### config.mk
export PLATFORM = asap7
export DESIGN_NAME = muldiv_sequencer
export DESIGN_NICKNAME = d
export VERILOG_FILES = /design/src/rtl/muldiv_sequencer.sv
export SDC_FILE = /design/constraint.sdc
export NUM_CORES = 1
export LEC_CHECK = 0
export BUFFER_PORTS_ARGS = -buffer_cell BUFx3_ASAP7_75t_R
export CORE_MARGIN = 1
export CORE_UTILIZATION = 40
export CORNER = BC
export CTS_BUF_LIST = BUFx4_ASAP7_75t_R BUFx8_ASAP7_75t_R
export DETAILED_ROUTE_END_ITERATION = 10
export HOLD_SLACK_MARGIN = 5.0
export PLACE_DENSITY_LB_ADDON = 0.08
export SLEW_MARGIN = 20
export SYNTH_ARGS = -nofsm -noshare
export SYNTH_HDL_FRONTEND = slang
export SYNTH_SLANG_ARGS = --single-unit
### constraint.sdc
# times in ps, capacitances in fF
create_clock -name clk -period 410 [get_ports clk]
set_clock_uncertainty 10 [all_clocks]
set_input_delay 0 -clock clk [delete_from_list [all_inputs] [get_ports clk]]
set_output_delay 0 -clock clk [all_outputs]
set_load 10 [all_outputs]
### src/rtl/muldiv_sequencer.sv
`default_nettype none
// muldiv_sequencer: 32-step shift/add multiply and restoring divide owning the MIPS32 HI/LO pair.
// Optional feature macro MULDIV_SIGNED_EN adds MULT/DIV sign handling. Rev 1.0
module muldiv_sequencer (
  input  logic        clk,
  input  logic        reset,
  input  logic        start,
  input  logic [1:0]  op,
  input  logic [31:0] rs_val,
  input  logic [31:0] rt_val,
  input  logic        hi_we,
  input  logic        lo_we,
  input  logic [31:0] wdata,
  output logic        busy,
  output logic        done,
  output logic        div_by_zero,
  output logic [31:0] hi,
  output logic [31:0] lo
);

  typedef enum logic [1:0] {
    IDLE = 2'd0,
    CALC = 2'd1,
    FIN  = 2'd2
  } state_t;

  state_t      state;
  logic [4:0]  count;
  logic        is_div;
  logic        b_zero;
  logic [31:0] acc_hi;
  logic [31:0] acc_lo;
  logic [31:0] opb;
  logic [31:0] a_mag;
  logic [31:0] b_mag;

`ifdef MULDIV_SIGNED_EN
  logic neg_a;
  logic neg_p;
  logic start_neg_a;
  logic start_neg_b;
  assign start_neg_a = op[0] & rs_val[31];
  assign start_neg_b = op[0] & rt_val[31];
  assign a_mag = start_neg_a ? -rs_val : rs_val;
  assign b_mag = start_neg_b ? -rt_val : rt_val;
`else
  logic unused_op0;
  assign unused_op0 = op[0];
  assign a_mag = rs_val;
  assign b_mag = rt_val;
`endif

  // Multiply: acc_lo holds the multiplier, shifted right as product bits enter from acc_hi.
  // Divide: acc_lo holds the dividend, shifted left as quotient bits enter at bit 0.
  logic [32:0] mul_sum;
  logic [32:0] div_shift;
  logic [32:0] div_diff;
  assign mul_sum   = {1'b0, acc_hi} + (acc_lo[0] ? {1'b0, opb} : 33'd0);
  assign div_shift = {acc_hi, acc_lo[31]};
  assign div_diff  = div_shift - {1'b0, opb};

  logic [63:0] prod;
  logic [31:0] res_hi;
  logic [31:0] res_lo;
  always_comb begin
    prod   = {acc_hi, acc_lo};
    res_hi = acc_hi;
    res_lo = acc_lo;
    if (is_div) begin
      if (b_zero) res_lo = 32'hFFFF_FFFF;
`ifdef MULDIV_SIGNED_EN
      // With a zero divisor the remainder is |rs|, so restoring its sign yields rs_val.
      if (neg_a) res_hi = -acc_hi;
      if (neg_p && !b_zero) res_lo = -acc_lo;
`endif
    end else begin
`ifdef MULDIV_SIGNED_EN
      if (neg_p) prod = -prod;
`endif
      res_hi = prod[63:32];
      res_lo = prod[31:0];
    end
  end

  always_ff @(posedge clk or posedge reset) begin
    if (reset) begin
      state       <= IDLE;
      count       <= 5'd0;
      busy        <= 1'b0;
      done        <= 1'b0;
      div_by_zero <= 1'b0;
      hi          <= 32'd0;
      lo          <= 32'd0;
      is_div      <= 1'b0;
      b_zero      <= 1'b0;
      acc_hi      <= 32'd0;
      acc_lo      <= 32'd0;
      opb         <= 32'd0;
`ifdef MULDIV_SIGNED_EN
      neg_a       <= 1'b0;
      neg_p       <= 1'b0;
`endif
    end else begin
      done        <= 1'b0;
      div_by_zero <= 1'b0;
      case (state)
        IDLE: begin
          if (hi_we) hi <= wdata;
          if (lo_we) lo <= wdata;
          if (start) begin
            state  <= CALC;
            busy   <= 1'b1;
            count  <= 5'd31;
            is_div <= op[1];
            b_zero <= (rt_val == 32'd0);
            acc_hi <= 32'd0;
            acc_lo <= op[1] ? a_mag : b_mag;
            opb    <= op[1] ? b_mag : a_mag;
`ifdef MULDIV_SIGNED_EN
            neg_a  <= start_neg_a;
            neg_p  <= start_neg_a ^ start_neg_b;
`endif
          end
        end
        CALC: begin
          if (is_div) begin
            if (!div_diff[32]) begin
              acc_hi <= div_diff[31:0];
              acc_lo <= {acc_lo[30:0], 1'b1};
            end else begin
              acc_hi <= div_shift[31:0];
              acc_lo <= {acc_lo[30:0], 1'b0};
            end
          end else begin
            acc_hi <= mul_sum[32:1];
            acc_lo <= {mul_sum[0], acc_lo[31:1]};
          end
          count <= count - 5'd1;
          if (count == 5'd0) state <= FIN;
        end
        FIN: begin
          hi          <= res_hi;
          lo          <= res_lo;
          done        <= 1'b1;
          div_by_zero <= is_div & b_zero;
          busy        <= 1'b0;
          state       <= IDLE;
        end
        default: state <= IDLE;
      endcase
    end
  end

endmodule
`default_nettype wire
==> metrics.yaml, run 1 <==
status: "finished clean"
clock-sinks: 172
ys_dominant_reg_cell: "DFFASRHQNx1"
yosysTopAreaCellShare: 0.281
fp.coreArea_um2: 571
worst_pin_slew_ps: 210
crit_path_frequent_cell: "AO21x1"
nets: 2632
ctsResizeCount: 0
initial_core_util: 0.407
drtAntennaViolNets: 0
crit_path_cell_trace: "BUFx6f > NOR2x1 > XNOR2x2 > AO32x1 > AO21x1 > OR2x2 > AO221x1 > AO21x1 > AO22x1 > XOR2x2 > AO222x2"
io_buffers: 168
critPathMaxStageDelay_ps: 68
cp.required_ps: 439
maxCapViolations: 0
clk_pin_slew_ps: 16
clk_path_buf_depth: 2
final-seq-area_um2: 65.2
m2_length_mm: 2.85
yosys-top-cells-area: "DFFASRHQNx1 28%, AO21x1 7.4%, XNOR2x2 5.4%"
cts_tree: "done"
hold_ws_ps: 4.99
slew_viol_final: 0
num-fill-cells: 3038
drive_gt1_frac: 0.495
setup_viol: 0
ys_ff_latch: 172
synthArstFlopShare: 1.00
critPathKind: "flop to flop"
drc: 0
die_h_um: 26.1
fin_area_um2: 292
h-tree-depth: 4
overflow: 0
power_density_nw_per_um2: 27100
dr.pass1.iters: 4
dp_hpwl_mm: 4.95
multi_input_area_um2: 145
hp-class: "primary input to asynchronous set/reset pin"
fin_crit_ps: 380
synth_area_um2: 232
grt_first_pass_wirelength_mm: 10.6
r2r_slack_ps: 30
wl_per_cell_um: 2.63
yosysUniqueCellTypes: 48
antenna_cells: 0
gr-usage-all-layers: 0.126
die_w_um: 26.1
wl_m4_um: 717
cts_buffers: 17
dr_total_vias: 20700
reg2reg_to: "acc_hi[29]$_DFFE_PP0P_"
regToRegStartpoint: "acc_lo[0]$_DFFE_PP0P_"
endpoint_kind: "flop"
max-vdd-ir-drop_mv: 6.52
avgViaCountPerCell: 7.63
relSlewSlack: 0.344
insertion_delay_ps: 55
rows: 88
grt_pass1_vias: 18500
grt_max_degree: 97
drt_iter0_markers: 542
path_buf_inv: 1
reg2regPathDepth: 11
final_cell_mix: "467 x BUFx2, 210 x BUFx3, 196 x AO21x1, 173 x INVx1"
yosysWarnings: 1
final_common_cell: "BUFx2"
hold_violations: 0
design.die.area_um2: 681
setup_tns_ps: 0
postLayoutCoreUtil: 0.511
m3_wirelength_mm: 3.42
cp_max_fo: 29
worstPathArrival_ps: 409
fmax_ghz: 2.63
cts_root_buf: "BUFx8"
netlist_instances: 1801
syn_area_per_cell_um2: 0.129
power.total_mw: 7.92
p_leak_nw: 173
postRouteWirelength_mm: 7.14
io_pins: 170
crit_family: "compound AO/OA/AOI/OAI gates"
place_area_um2: 252
area_delta_synth_final_pct: 25.7
synth_top_cell_by_area: "DFFASRHQNx1"
ys_seq_area_frac: 0.281
slowest_stage: "DFFASRHQNx1"
cp-start-kind: "flop"
rsz0062_at_grt: "no"
fin_crit_sh: 0.927
gp_congestion: 0.591
## synthesized netlist by cell type, types with 4 or more instances
master / instances
OA211x2: 94
INVx2: 10
AND4x1: 18
AO22x1: 13
OR4x1: 9
AND2x2: 128
DFFASRHQNx1: 172
INVx1: 175
BUFx4f: 9
OA22x2: 4
BUFx3: 19
XNOR2x1: 24
AO31x2: 12
BUFx2: 107
AO222x2: 17
AO32x1: 35
AO21x1: 196
OR3x1: 22
OA21x2: 64
XOR2x2: 43
OA31x2: 4
OAI21x1: 21
AOI21x1: 48
BUFx6f: 12
NAND2x1: 137
AND2x4: 11
OAI22x1: 44
NAND3x1: 7
OR5x1: 6
AOI211x1: 6
AO221x1: 15
AND3x1: 37
MAJx2: 30
AOI22x1: 37
OR2x2: 33
NOR2x1: 84
XNOR2x2: 78
## report_power, final
group / total [mW] / switching (mW) / internal (mW) / leakage [nW]
sequential: 1.65 / 0.537 / 1.11 / 20.5
clock: 0.520 / 0.293 / 0.227 / 3.96
combinational: 5.75 / 2.73 / 3.03 / 148
## worst max path at each step
stage / start / end / depth (start not counted)
CTS: acc_lo[0]$_DFFE_PP0P_ / acc_hi[29]$_DFFE_PP0P_ / 12
floorplan: acc_lo[0]$_DFFE_PP0P_ / acc_hi[29]$_DFFE_PP0P_ / 17
global route: acc_lo[0]$_DFFE_PP0P_ / acc_hi[29]$_DFFE_PP0P_ / 12
detailed placement: acc_lo[0]$_DFFE_PP0P_ / acc_hi[29]$_DFFE_PP0P_ / 12
global placement: acc_lo[0]$_DFFE_PP0P_ / acc_hi[29]$_DFFE_PP0P_ / 12
finish: acc_lo[0]$_DFFE_PP0P_ / acc_hi[29]$_DFFE_PP0P_ / 11
## area by class of cell
cell class                      instances  share of cell area
Tie cell                              172              0.0258
Clock inverter                         14             0.00994
Clock buffer                           18              0.0108
Inverter                              187              0.0289
Tap cell                              176              0.0176
Timing Repair Buffer                  686               0.185
Multi-Input combinational cell       1291               0.499
Sequential cell                       172               0.223
## logic make-up after synthesis
logic type,Yosys count,share of synthesized area
AO/OA/AOI/OAI,618,0.311
AND/OR/NAND/NOR,496,0.195
buffers and inverters,337,0.0923
flip-flops,172,0.281
XOR/XNOR,145,0.102
adder cells (fa/ha/maj),32,0.0187
other,1,0.000188
## routing by layer
layer,share of wire,vias up,GRT usage
M7,0,-,0
M6,0,0,0
M5,0.022,0,0.0223
M4,0.10,143,0.0340
M3,0.48,1327,0.249
M2,0.40,11800,0.309
M1,-,7492,-
## worst min-delay path: stages
cell and delay, ps:
BUFx2 10, BUFx2 12, BUFx2 12, BUFx3 11, BUFx2 13, INVx3 26
## per-stage QoR
step	std cells	setup slack, ps
2_1_floorplan	1972	1.83
3_3_place_gp	2217	39.3
3_5_place_dp	2217	37.2
4_1_cts	2701	32.4
5_1_grt	2716	19.8
6_report	2716	29.9
## state kept, by name, summed over array words and instances, names as in the netlist
| register | count |
|---|---|
| hi | 32 |
| count | 5 |
| is_div | 1 |
| state | 2 |
| done | 1 |
| div_by_zero | 1 |
| opb | 32 |
| lo | 32 |
| b_zero | 1 |
| acc_hi | 32 |
| acc_lo | 32 |
| busy | 1 |
## repair_timing
action	4_1_cts	5_1_grt
endpoints found under the hold margin	209	11
setup buffers	0	0
hold buffers	452	15
Power figures use the tool's default switching activity.
==> run 2: changes to the inputs <==
--- a/config.mk
+++ b/config.mk
@@ -5,13 +5,14 @@
 export SDC_FILE = /design/constraint.sdc
 export NUM_CORES = 1
 export LEC_CHECK = 0
-export BUFFER_PORTS_ARGS = -buffer_cell BUFx3_ASAP7_75t_R
 export CORE_MARGIN = 1
 export CORE_UTILIZATION = 40
 export CORNER = BC
 export CTS_BUF_LIST = BUFx4_ASAP7_75t_R BUFx8_ASAP7_75t_R
 export DETAILED_ROUTE_END_ITERATION = 10
+export DONT_BUFFER_PORTS = 1
 export HOLD_SLACK_MARGIN = 5.0
+export MAX_ROUTING_LAYER = M5
 export PLACE_DENSITY_LB_ADDON = 0.08
 export SLEW_MARGIN = 20
 export SYNTH_ARGS = -nofsm -noshare
==> metrics.yaml, run 2 (synthesis results as in run 1) <==
status: "finished clean"
wl_per_cell_um: 2.62  # -0.23%
drive_gt1_frac: 0.500  # +0.00551
cts_tree: "done"
cts_root_buf: "BUFx8"
drt_iter0_markers: 473  # -13%
final_cell_mix: "660 x BUFx2, 196 x AO21x1, 173 x INVx1, 172 x DFFASRHQNx1, 172 x TIEHIx1"
cts_hold_buf: 420  # -7.1%
critPathMaxStageDelay_ps: 55  # -13 ps
power_density_nw_per_um2: 27300  # +0.52%
grt_first_pass_wirelength_mm: 10.2  # -3.5%
gp_congestion: 0.646  # +9.4%
worst_pin_slew_ps: 218  # +8.58 ps
h-tree-depth: 4  # unchanged
dr_total_vias: 20600  # -0.48%
io_buffers: 0  # -100%
die_h_um: 26.1  # unchanged
drc: 0  # unchanged
max-vdd-ir-drop_mv: 7.16  # +9.8%
rsz0062_at_grt: "no"
grt_pass1_vias: 17300  # -6.5%
fmax_ghz: 2.65  # +0.79%
grt_max_degree: 99  # +2.1%
cp.required_ps: 446  # +7 ps
use_m3: 0.237  # -0.0111
initial_core_util: 0.407  # unchanged
relSlewSlack: 0.317  # -0.0268
avgViaCountPerCell: 7.51  # -1.5%
swShare: 0.450  # +0.00107
grt_busiest_layer: "M2"
pwr-share-clk: 0.067  # about the same
insertion_delay_ps: 55  # about the same
fp.coreArea_um2: 571  # unchanged
crit_path_cell_trace: "INVx1 > AND2x2 > FAx1 > MAJx2 > OA211x2 > OAI21x1 > AO31x2 > AO211x2 > AO221x1 > BUFx3 > AND3x1 > XNOR2x2 > AO222x2"
fin_crit_ps: 377  # -2.99 ps
fin_crit_sh: 0.920  # -0.00728
p_leak_nw: 171  # -0.97%
critPathKind: "flop to flop"
area_delta_synth_final_pct: 25.8  # about the same
antenna_cells: 0  # unchanged
clk_pin_slew_ps: 16  # about the same
dp_hpwl_mm: 4.88  # -1.5%
postRouteWirelength_mm: 7.20  # +0.80%
gr-usage-all-layers: 0.159  # +0.0327
ctsResizeCount: 0  # unchanged
p_comb_frac: 0.728  # +0.002
cp_max_fo: 18  # -38%
io_pins: 170  # unchanged
internal-power_mw: 4.38  # +0.38%
switchingPower_mw: 3.58  # +0.81%
postCtsSetupBuffers: 0  # unchanged
seqPwrFrac: 0.205  # -0.003
cts_buffers: 17  # unchanged
rows: 88  # unchanged
hp-class: "primary input to flop"
maxCapViolations: 0  # unchanged
power.total_mw: 7.97  # +0.57%
slowest_stage: "DFFASRHQNx1"
final_common_cell: "BUFx2"
worstPathArrival_ps: 413  # +4 ps
m2_usage: 0.301  # -0.00873
num-fill-cells: 3049  # +0.36%
postLayoutCoreUtil: 0.511  # about the same
overflow: 0  # unchanged
dr.pass1.iters: 5  # +1
drtAntennaViolNets: 0  # unchanged
setup_viol: 0  # unchanged
cp-start-kind: "flop"
slew_viol_final: 0  # unchanged
grt_use_m4: 0.0376  # +0.00359
clock-sinks: 172  # unchanged
nets: 2660  # +1.1%
clk_path_buf_depth: 2  # unchanged
hold_violations: 0  # unchanged
design.die.area_um2: 681  # unchanged
endpoint_kind: "flop"
setup_tns_ps: 0  # unchanged
die_w_um: 26.1  # unchanged
[run 2: cell types whose count changed in the layout (fill, tap and decap cells not counted), sizes merged]
cell / previous run / this run
BUF: 704 / 732
CKINVDC: 7 / 9
INV: 194 / 192
[run 2: path summary, 6_finish.rpt]
kind | from | endpoint | slack, ps | cells after the start
setup reg to reg | opb[0]$_DFFE_PP0P_ | acc_hi[16]$_DFFE_PP0P_ | 33 | 13
min in group asynchronous | reset | acc_hi[17]$_DFFE_PP0P_ | 10 | 8
max in group asynchronous | reset | lo[11]$_DFFE_PP0P_ | 283 | 9
setup / recovery | opb[0]$_DFFE_PP0P_ | acc_hi[16]$_DFFE_PP0P_ | 33 | 13
hold / removal | rs_val[1] | opb[1]$_DFFE_PP0P_ | 9 | 8
hold reg to reg | count[3]$_DFFE_PP0P_ | count[3]$_DFFE_PP0P_ | 33 | 1
[run 2: power groups by stage]
| stage | combinational [mW] | clock [mW] | sequential (mW) |
|---|---|---|---|
| 6_report | 5.80 | 0.533 | 1.64 |
| 4_1_cts | 5.60 | 0.539 | 1.63 |
| 3_3_place_gp | 5.25 | 0 | 1.64 |
| 2_1_floorplan | 5.11 | 0 | 1.38 |
| 3_5_place_dp | 5.25 | 0 | 1.65 |
| 5_1_grt | 6.00 | 0.559 | 1.66 |
[run 2: layout make-up]
class / count / area (um2) / share of cell area
clock buffers: 18 / 3.15 / 0.0108
tie cells: 172 / 7.52 / 0.0258
clock inverters: 14 / 3.54 / 0.0121
repair buffers: 714 / 53.5 / 0.183
multi-input cells: 1291 / 145 / 0.498
flip-flops and latches: 172 / 65.2 / 0.223
inverters: 187 / 8.43 / 0.0289
well taps: 176 / 5.13 / 0.0176
[run 2: stage by stage]
stage / instance area (um2) / worst slack [ps] / hold slack, ps / cells
3_5_place_dp: 237 / 40.2 / -15.0 / 2051
5_1_grt: 292 / 23.9 / 5.64 / 2744
2_1_floorplan: 240 / 1.83 / -7.08 / 1972
6_report: 292 / 32.9 / 8.56 / 2744
4_1_cts: 274 / 34.9 / -41.3 / 2503
3_3_place_gp: 237 / 42.2 / -15.5 / 2051
[run 2: critical path: cells and delay by family (launching register included)]
kind	cells	cell delay, ps
xor+xnor	1	26
fa+ha+maj	2	47
compound gates	6	134
flops	1	55
simple gates	2	46
buf+inv	2	47
[run 2: per-layer routing]
| layer | wire length, um | part of all wire |
|---|---|---|
| M5 | 151 | 0.021 |
| M4 | 707 | 0.098 |
| M3 | 3490 | 0.48 |
| M6 | 0 | 0 |
| M2 | 2850 | 0.40 |
| M7 | 0 | 0 |
